`src/rtl/maxpool_stream.sv`:
```
// ============================================================================
// maxpool_stream
// ----------------------------------------------------------------------------
// Streaming 2x2 / stride-2 max pooling over a raster-ordered feature map.
// Each input beat carries one pixel with CHANNELS values packed side by side;
// each output beat carries one pooled pixel with the same packing.
//
// Datapath:
//   even column        -> pixel parked in the horizontal-hold register
//   odd col, even row  -> max(hold, pixel) written to line buffer [col/2]
//   odd col, odd row   -> max(linebuf[col/2], hold, pixel) loaded into the
//                         single-entry output register (one cycle latency)
//
// Ports:
//   clk        in   rising-edge clock
//   rst        in   synchronous active-high reset
//   in_data    in   CHANNELS*BITWIDTH, channel c at [c*BITWIDTH +: BITWIDTH]
//   in_valid   in   in_data is valid
//   in_ready   out  beat accepted when in_valid && in_ready
//   out_data   out  pooled pixel, same packing as in_data
//   out_valid  out  out_data is valid
//   out_ready  in   downstream accepts out_data
//   out_last   out  out_data is the final pooled pixel of the frame
// ============================================================================
module maxpool_stream #(
    parameter int BITWIDTH    = 32,
    parameter int CHANNELS    = 2,
    parameter int IMG_W       = 28,
    parameter int IMG_H       = 28,
    parameter int SIGNED_MODE = 0
) (
    input  logic                         clk,
    input  logic                         rst,
    input  logic [CHANNELS*BITWIDTH-1:0] in_data,
    input  logic                         in_valid,
    output logic                         in_ready,
    output logic [CHANNELS*BITWIDTH-1:0] out_data,
    output logic                         out_valid,
    input  logic                         out_ready,
    output logic                         out_last
);

    localparam int DW = CHANNELS * BITWIDTH;
    localparam int HW = IMG_W / 2;
    localparam int CW = (IMG_W > 2) ? $clog2(IMG_W) : 1;
    localparam int RW = (IMG_H > 2) ? $clog2(IMG_H) : 1;
    localparam int LW = (HW > 1) ? $clog2(HW) : 1;

    localparam logic [CW-1:0] COL_LAST = CW'(IMG_W - 1);
    localparam logic [RW-1:0] ROW_LAST = RW'(IMG_H - 1);

    generate
        if ((IMG_W % 2) != 0 || IMG_W < 2 || (IMG_H % 2) != 0 || IMG_H < 2) begin : g_bad_dims
            $error("maxpool_stream: IMG_W and IMG_H must be even and >= 2");
        end
    endgenerate

    // ------------------------------------------------------------------------
    // Compare helpers
    // ------------------------------------------------------------------------
    function automatic logic [BITWIDTH-1:0] max1(input logic [BITWIDTH-1:0] a,
                                                 input logic [BITWIDTH-1:0] b);
        logic signed [BITWIDTH-1:0] sa;
        logic signed [BITWIDTH-1:0] sb;
        logic                       a_gt;
        sa = a;
        sb = b;
        if (SIGNED_MODE != 0) a_gt = (sa > sb);
        else                  a_gt = (a > b);
        // Ties pick b, which equals a, so the value is unchanged either way.
        return a_gt ? a : b;
    endfunction

    function automatic logic [DW-1:0] vmax(input logic [DW-1:0] a,
                                           input logic [DW-1:0] b);
        logic [DW-1:0] r;
        r = '0;
        for (int c = 0; c < CHANNELS; c++) begin
            r[c*BITWIDTH +: BITWIDTH] = max1(a[c*BITWIDTH +: BITWIDTH],
                                             b[c*BITWIDTH +: BITWIDTH]);
        end
        return r;
    endfunction

    // ------------------------------------------------------------------------
    // State
    // ------------------------------------------------------------------------
    logic [CW-1:0] col_q,       col_d;
    logic [RW-1:0] row_q,       row_d;
    logic [DW-1:0] hold_q,      hold_d;
    logic [DW-1:0] out_data_q,  out_data_d;
    logic          out_valid_q, out_valid_d;
    logic          out_last_q,  out_last_d;

    // Line buffer is never reset: every entry is written on an even row
    // before the following odd row reads it.
    logic [DW-1:0] lb_q [HW];

    logic          accept;
    logic          lb_we;
    logic [LW-1:0] lb_idx;
    logic [DW-1:0] h_max;
    logic [DW-1:0] v_max;

    // The output register can take a new value whenever it is empty or being
    // drained this cycle, which gives full throughput with out_ready high.
    assign in_ready = !out_valid_q || out_ready;

    // ------------------------------------------------------------------------
    // Next-state logic
    // ------------------------------------------------------------------------
    always_comb begin
        accept      = in_valid && in_ready;
        lb_idx      = LW'(col_q >> 1);
        h_max       = vmax(hold_q, in_data);
        v_max       = vmax(lb_q[lb_idx], h_max);

        col_d       = col_q;
        row_d       = row_q;
        hold_d      = hold_q;
        lb_we       = 1'b0;
        out_data_d  = out_data_q;
        out_valid_d = out_valid_q;
        out_last_d  = out_last_q;

        if (out_valid_q && out_ready) begin
            out_valid_d = 1'b0;
            out_last_d  = 1'b0;
        end

        if (accept) begin
            if (col_q == COL_LAST) begin
                col_d = '0;
                row_d = (row_q == ROW_LAST) ? '0 : row_q + 1'b1;
            end else begin
                col_d = col_q + 1'b1;
            end

            if (!col_q[0]) begin
                hold_d = in_data;
            end else if (!row_q[0]) begin
                lb_we = 1'b1;
            end else begin
                // A drain in the same cycle is overridden here, so a new
                // result replaces the old one without a bubble.
                out_data_d  = v_max;
                out_valid_d = 1'b1;
                out_last_d  = (col_q == COL_LAST) && (row_q == ROW_LAST);
            end
        end
    end

    // ------------------------------------------------------------------------
    // Registers
    // ------------------------------------------------------------------------
    always_ff @(posedge clk) begin
        if (rst) begin
            col_q       <= '0;
            row_q       <= '0;
            hold_q      <= '0;
            out_data_q  <= '0;
            out_valid_q <= 1'b0;
            out_last_q  <= 1'b0;
        end else begin
            col_q       <= col_d;
            row_q       <= row_d;
            hold_q      <= hold_d;
            out_data_q  <= out_data_d;
            out_valid_q <= out_valid_d;
            out_last_q  <= out_last_d;
        end
    end

    always_ff @(posedge clk) begin
        if (lb_we) lb_q[lb_idx] <= h_max;
    end

    assign out_data  = out_data_q;
    assign out_valid = out_valid_q;
    assign out_last  = out_last_q;

endmodule

```
`config.mk`:
```
export PLATFORM = ihp-sg13g2
export DESIGN_NAME = maxpool_stream
export DESIGN_NICKNAME = d
export VERILOG_FILES = /design/src/rtl/maxpool_stream.sv
export SDC_FILE = /design/constraint.sdc
export NUM_CORES = 1
export LEC_CHECK = 0
export BUFFER_PORTS_ARGS = -buffer_cell sg13g2_buf_1
export CAP_MARGIN = 20
export CORE_MARGIN = 20
export CORE_UTILIZATION = 55
export CTS_BUF_LIST = sg13g2_buf_8
export CTS_CLUSTER_SIZE = 6
export DETAILED_ROUTE_END_ITERATION = 6
export PLACE_DENSITY = 0.77
export SYNTH_ARGS = -nofsm -noshare
export SYNTH_HDL_FRONTEND = slang
export SYNTH_SLANG_ARGS = --single-unit
```
`constraint.sdc`:
```
create_clock -name clk -period 3.1 [get_ports clk]
set_clock_uncertainty 0.1 [all_clocks]
set_input_delay 0.155 -clock clk [delete_from_list [all_inputs] [get_ports clk]]
set_output_delay 0.155 -clock clk [all_outputs]
set_load 0.1 [all_outputs]
```
==> results of run 1 <==
==> layout make-up <==
type,count,area (µm²)
Sequential cell,1040,51000
Multi-Input combinational cell,3761,41100
Timing Repair Buffer,1237,11500
Inverter,136,762
Clock buffer,237,5590
Clock inverter,1,10.9
Tie cell,1040,7550
Fill cell,8479,63500
==> sequential cells by signal, summed over array words and instances, names as in the netlist, named ones only <==
register   flops
row_q          5
lb_q         896
col_q          5
out_data      64
out_valid      1
hold_q        64
out_last       1
==> layer usage <==
metal | global-route usage, % | vias up | wire length, µm
Metal1 | - | 22800 | -
Metal2 | 28.6 | 20800 | 105000
Metal3 | 20.6 | 1399 | 97900
Metal4 | 0.222 | 19 | 8750
Metal5 | 0 | - | 172
==> cell families (layout without fill, tap and decap cells) <==
| family | count (synthesis) | count (layout) | share of synthesized area [%] |
|---|---|---|---|
| AO/OA/AOI/OAI | 1410 | 1410 | 13.3 |
| XOR/XNOR | 64 | 64 | 0.924 |
| buffers and inverters | 841 | 1611 | 8.77 |
| flip-flops | 1040 | 1040 | 50.7 |
| multiplexers | 415 | 415 | 11.0 |
| other | 1 | 1040 | 0.00722 |
| AND/OR/NAND/NOR | 1872 | 1872 | 15.3 |
==> per-stage QoR <==
stage          std cells  instance area, µm²  util [%]  hold WS, ns
2_1_floorplan       6682              108000         -        0.160
3_3_place_gp        7082              109000      60.5        0.169
3_5_place_dp        7084              109000      60.5        0.175
4_1_cts             7407              116000      64.4       0.0964
5_1_grt             7452              117000      64.9       0.0865
6_report            7452              117000      64.9        0.167
==> worst max path at each step <==
stage                     cells after the start  slack, ns           end
after global routing                         21      -0.04  out_data[39]
after CTS                                    20     -0.004  out_data[62]
after floorplan                              21       0.15  out_data[58]
after detailed placement                     21      -0.18  out_data[62]
after global placement                       19      -0.10  out_data[38]
final                                        20       0.09  out_data[62]
==> Yosys cell counts, drive strengths merged <==
cell,count
nand2,1127
dfrbpq,1040
o21ai,1016
buf,704
a21oi,260
mux2,236
nor2,185
mux4,179
inv,136
nand2b,135
nor2b,96
nand3,68
a22oi,62
a221oi,52
nor4,46
and2,43
nor3,41
and3,36
xnor2,33
xor2,31
or2,28
nand4,23
a21o,20
and4,17
or4,10
or3,9
nand3b,8
dlygate4sd2,1
tiehi,1
==> worst min-delay path: stages <==
cell	delay, ns
dlygate4sd3_1	0.36
buf_1	0.09
nand2_1	0.04
a21oi_1	0.05
==> power by group <==
part	switching [mW]	internal, mW
clock network	3.77	5.61
logic	2.01	1.67
registers	0.198	18.9
==> what timing repair did <==
action                                  CTS  global route
hold endpoints to repair                 79             0
endpoints found under the setup margin   59            62
pin swaps                                 6            51
setup buffers                             7            46
gates cloned                              0             0
gates resized for setup                  14           140
hold buffers                             78             0
==> layout by cell type, fill, tap and decap left out, types with 19 or more instances in the layout <==
cell and count:
a21o_1 19, a21oi_1 213, a21oi_2 47, a221oi_1 52
a22oi_1 62, and2_1 42, and3_1 34, buf_1 908
buf_2 133, buf_4 53, buf_8 297, dfrbpq_1 1032
dlygate4sd3_1 78, inv_1 130, mux2_1 217, mux2_2 19
mux4_1 179, nand2_1 1125, nand2b_1 135, nand3_1 68
nand4_1 23, nor2_1 160, nor2_2 25, nor2b_1 92
nor3_1 30, nor4_1 28, o21ai_1 1016, or2_1 26
tiehi 1040, xnor2_1 33, xor2_1 31
==> qor.csv, run 1 <==
stage,metric,value,unit
floorplan,die_height,468,µm
critical_path,cpLargestDelayFamily,simple AND/OR/NAND/NOR gates,
global_routing,track_usage,12.2,%
sta,rsz0062_at_grt,true,
global_routing,grt_pass1_wl,320,mm
drt,drt_iter0_markers,2374,
cts,path_clk_slew,0.03,ns
logic_synthesis,synth-seq-area-share,50.7,%
cts,root_buffer,buf_8,
critical_path,rr_worst_depth,20,
global_routing,antenna_found_initial,0,
floorplan,dieArea,219000,µm²
placed_design,dpl_worst_slack,-0.182,ns
power,p_per_area,274,nW/µm²
critical_path,critPathCaptureType,flip-flop,
sta,relSlewSlack,73.1,%
sta,drv_fanout,1,
status,failed_checks,fanout limit,
sta,drv_slew,0,
critical_path,critPathKind,reg -> reg,
sta,hold_viol_final,0,
critical_path,slowest_delay,0.25,ns
cts,clock_sinks,1040,
sta,finalSetupTns,0,ns
floorplan,die_w,468,µm
cts,cts_buffers,223,
min_path,min_from,in_data[21],
placed_design,gp_congestion,0.474,
cts,clock_latency,0.47,ns
critical_path,r2r_setup_slack,0.09,ns
final_layout,syn_to_final_growth,16.7,%
floorplan,num_rows,112,
drt,wl_per_cell,28.4,µm
critical_path,path_cells,"nand2b_1, and3_1, and4_1, o21ai_1, buf_1, nor3_2, buf_2, buf_8, nor4_1, or4_2, nor4_2, and4_1, buf_2, o21ai_1, nand4_1, buf_4, buf_8, mux2_1, a221oi_1, nor2_2",
drt,drtAntennaViolNets,0,
cts,tritoncts,done,
global_routing,grt_overflow_total,0,
drt,vias,45000,
critical_path,timing.rr.end,out_data[62],
placed_design,dp_hpwl,163,mm
critical_path,timing.rr.start,hold_q[37],
sta,setup_viol,0,
drt,drt-total-wl,211,mm
logic_synthesis,post-synth-top-area-fraction,50.7,%
min_path,hold-path-endpoint,hold_q[21],
status,status,"finished, violations left",
logic_synthesis,netlist_area,101000,µm²
sta,worst_pin_slew,0.674,ns
floorplan,io_pins,135,
sta,max_freq,332,MHz
min_path,min_path_cells,4,
run,maxCapViolations,0,
critical_path,critPathSlowestCell,dfrbpq_1,
logic_synthesis,ys_ff_latch,1040,
critical_path,cp-start-kind,flip-flop,
drt,vias_per_cell,6.04,
sta,fin_crit,3.01,ns
min_path,hp-class,in -> reg,
final_layout,layout-drive-gt1-share,8.57,%
global_routing,first_global_vias,44800,
critical_path,crit_start,hold_q[37],
drt,drt_pass1_iterations,5,
final_layout,final_nets,7507,
critical_path,arrival,3.24,ns
power,leakage,4720,nW
floorplan,core,181000,µm²
floorplan,tapCellCount,0,
global_routing,grt_max_degree,17,
critical_path,crit_buf_inv,6,
critical_path,critPathMaxFanout,8,
logic_synthesis,ys_types,46,
logic_synthesis,yosysTopAreaCell,dfrbpq_1,
floorplan,start_util,55.6,%
drt,drc,0,
logic_synthesis,synth_warnings,1,
logic_synthesis,avgSynthCellArea,17.8,µm²
power,peakVddDrop,9.32,mV
placed_design,port_buffers,134,
logic_synthesis,syn_inst,5643,
logic_synthesis,ys_top_cells_by_area,"dfrbpq_1 (51%), o21ai_1 (9.2%), nand2_1 (8.1%)",
critical_path,crit_required,3.33,ns
cts,cts_max_level,5,
sta,timing.final.ws_setup,0.0912,ns
power,p_total,32.1,mW
cts,cts.path.max_buffers,4,
sta,fin_crit_sh,97.1,%
final_layout,diodes,0,
No activity file was read; power rests on OpenSTA's default activity.
==> run 2: changes to the inputs <==
--- a/config.mk
+++ b/config.mk
@@ -9,7 +9,6 @@
 export CAP_MARGIN = 20
 export CORE_MARGIN = 20
 export CORE_UTILIZATION = 55
-export CTS_BUF_LIST = sg13g2_buf_8
 export CTS_CLUSTER_SIZE = 6
 export DETAILED_ROUTE_END_ITERATION = 6
 export PLACE_DENSITY = 0.77
==> run 2 against run 1 <==
Net effect: the flow finishes with violations (fanout limit, setup timing); register-to-register slack worse by 0.07 ns; worst hold slack better by 0.011 ns; maximum frequency is 3.5% lower; power is 20% higher; utilization is 2.9 points higher; routed wire length is 5.0% higher; worst setup slack worse by 0.11 ns.
==> qor.csv, run 2 (synthesized netlist as in run 1, its figures left out) <==
stage,metric,value,unit,change
sta,relSlewSlack,73.7,%,was 73.1%
placed_design,dp_hpwl,163,mm,unchanged
critical_path,arrival,3.31,ns,was 3.24 ns
final_layout,layout-drive-gt1-share,8.71,%,was 8.57%
final_layout,syn_to_final_growth,22.0,%,was 16.7%
drt,drt_iter0_markers,2884,,was 2374
min_path,hp-class,reg -> reg,,was in -> reg
status,status,"finished, violations left",,unchanged
final_layout,largest_reg_flops,896,,unchanged
power,leakage,4610,nW,was 4720 nW
critical_path,slowest_delay,0.36,ns,was 0.25 ns
cts,root_buffer,buf_16,,was buf_8
sta,worst_pin_slew,0.659,ns,was 0.674 ns
floorplan,dieArea,219000,µm²,unchanged
critical_path,critPathKind,in -> reg,,was reg -> reg
final_layout,final_nets,7510,,was 7507
drt,vias,46100,,was 45000
drt,drt-total-wl,222,mm,was 211 mm
global_routing,antenna_found_initial,0,,unchanged
final_layout,fill_cells,7820,,was 8479
drt,vias_per_cell,6.19,,was 6.04
critical_path,crit_required,3.29,ns,was 3.33 ns
critical_path,critPathSlowestCell,dlygate4sd3_1,,was dfrbpq_1
floorplan,core,181000,µm²,unchanged
sta,setup_viol,4,,was 0
drt,drc,0,,unchanged
final_layout,mostFrequentLayoutCells,"nand2_1 (1125), tiehi (1040), dfrbpq_1 (1029)",,"was nand2_1 (1125), tiehi (1040), dfrbpq_1 (1032)"
global_routing,grt_max_degree,17,,unchanged
critical_path,critPathMaxFanout,8,,unchanged
power,p_per_area,315,nW/µm²,was 274 nW/µm²
floorplan,die_w,468,µm,unchanged
power,peakVddDrop,7.16,mV,was 9.32 mV
status,failed_checks,"fanout limit, setup timing",,was fanout limit
cts,cts_buffers,223,,unchanged
critical_path,critPathCaptureType,flip-flop,,unchanged
global_routing,grt_overflow_total,0,,unchanged
cts,tritoncts,done,,unchanged
critical_path,r2r_setup_slack,0.02,ns,was 0.09 ns
drt,drt_pass1_iterations,5,,unchanged
final_layout,regMostFlops,lb_q,,unchanged
placed_design,gp_congestion,0.474,,unchanged
critical_path,path_cells,"dlygate4sd3_1, buf_1, nor2b_1, nand2b_1, nor4_2, and4_2, buf_2, buf_4, a221oi_1, or4_2, nor4_2, and4_1, buf_1, and4_2, buf_4, nor3_1, mux2_1, a221oi_1, nor2_2",,"was nand2b_1, and3_1, and4_1, o21ai_1, buf_1, nor3_2, buf_2, buf_8, nor4_1, or4_2, nor4_2, and4_1, buf_2, o21ai_1, nand4_1, buf_4, buf_8, mux2_1, a221oi_1, nor2_2"
critical_path,cp-start-kind,input pin,,was flip-flop
sta,timing.final.ws_setup,-0.0184,ns,was 0.0912 ns
sta,drv_slew,0,,unchanged
floorplan,start_util,55.6,%,unchanged
placed_design,port_buffers,134,,unchanged
global_routing,first_global_vias,45400,,was 44800
sta,fin_crit,3.12,ns,was 3.01 ns
placed_design,dpl_worst_slack,-0.182,ns,unchanged
sta,fin_crit_sh,101,%,was 97.1%
sta,max_freq,321,MHz,was 332 MHz
floorplan,num_rows,112,,unchanged
cts,clock_sinks,1040,,unchanged
final_layout,fin_util,67.8,%,was 64.9%
global_routing,track_usage,12.7,%,was 12.2%
final_layout,layout_commonest_cell,nand2_1,,unchanged
cts,cts_max_level,5,,unchanged
global_routing,grt_pass1_wl,333,mm,was 320 mm
final_layout,diodes,0,,unchanged
floorplan,die_height,468,µm,unchanged
cts,cts.path.max_buffers,4,,unchanged
critical_path,cpLargestDelayFamily,simple AND/OR/NAND/NOR gates,,unchanged
cts,path_clk_slew,0.02,ns,was 0.03 ns
run,maxCapViolations,0,,unchanged
sta,hold_viol_final,0,,unchanged
floorplan,tapCellCount,0,,unchanged
critical_path,crit_buf_inv,6,,unchanged
floorplan,io_pins,135,,unchanged
cts,clock_latency,0.42,ns,was 0.47 ns
sta,drv_fanout,1,,unchanged
drt,drtAntennaViolNets,0,,unchanged
drt,wl_per_cell,29.8,µm,was 28.4 µm
==> run 2: cell count changes in the layout (fill, tap and decap cells not counted), sizes merged <==
cell	before	now
buf	1396	1399
==> run 2: power breakdown <==
group / total [mW] / switching, mW / internal, mW
Combinational: 3.72 / 2.05 / 1.67
Clock: 15.8 / 4.73 / 11.1
Sequential: 19.1 / 0.202 / 18.9
Total: 38.6 / 6.98 / 31.7
==> run 2: worst reg2reg max path: cells and delay by family (launching register included) <==
family | cells | stage delay [ns]
flip-flops | 1 | 0.20
AO/OA/AOI/OAI | 2 | 0.21
multiplexers | 1 | 0.12
buffers and inverters | 4 | 0.51
AND/OR/NAND/NOR | 10 | 1.81
==> run 2: repair_timing <==
item | 4_1_cts | 5_1_grt
setup endpoints to repair | 59 | 62
setup buffers | 7 | 49
hold buffers | 78 | 0
pin swaps | 6 | 51
gates resized for setup | 16 | 153
hold endpoints to repair | 78 | 0
==> run 2: path summary, 6_finish.rpt <==
| kind | start | to | depth (start not counted) |
|---|---|---|---|
| worst min register to register | lb_q[12][59] | lb_q[12][59] | 2 |
| worst max register to register | hold_q[34] | out_data[58] | 17 |
| worst max-delay path | in_data[34] | out_data[58] | 19 |
| worst min-delay path | lb_q[12][59] | lb_q[12][59] | 2 |
==> run 2: area by class of cell <==
class / instances / area [µm²] / share of cell area, %
tie: 1040 / 7550 / 6.15
clock buffer: 237 / 10800 / 8.76
sequential: 1040 / 51000 / 41.6
timing repair buffer: 1240 / 11600 / 9.44
clock inverter: 1 / 10.9 / 0.00888
inverter: 136 / 762 / 0.621
multi-input combinational: 3761 / 41000 / 33.5
==> run 2: metrics by stage <==
stage               instances  TNS [ns]  hold slack (ns)  instance area (µm²)  power, mW
detailed placement       7084     -5.13            0.175               109000       22.6
CTS                      7407         0            0.118               122000       38.4
finish                   7455   -0.0497            0.178               123000       38.6
floorplan                6682         0            0.160               108000       21.7
global route             7455    -0.578            0.133               123000       39.4
global placement         7082     -2.52            0.169               109000       22.5
==> run 2: layer usage <==
layer,GRT usage (%),wire (µm),up-vias
Metal4,0.421,11800,31
Metal5,0,194,-
Metal1,-,-,22800
Metal3,20.8,99500,1755
Metal2,30.6,110000,21500
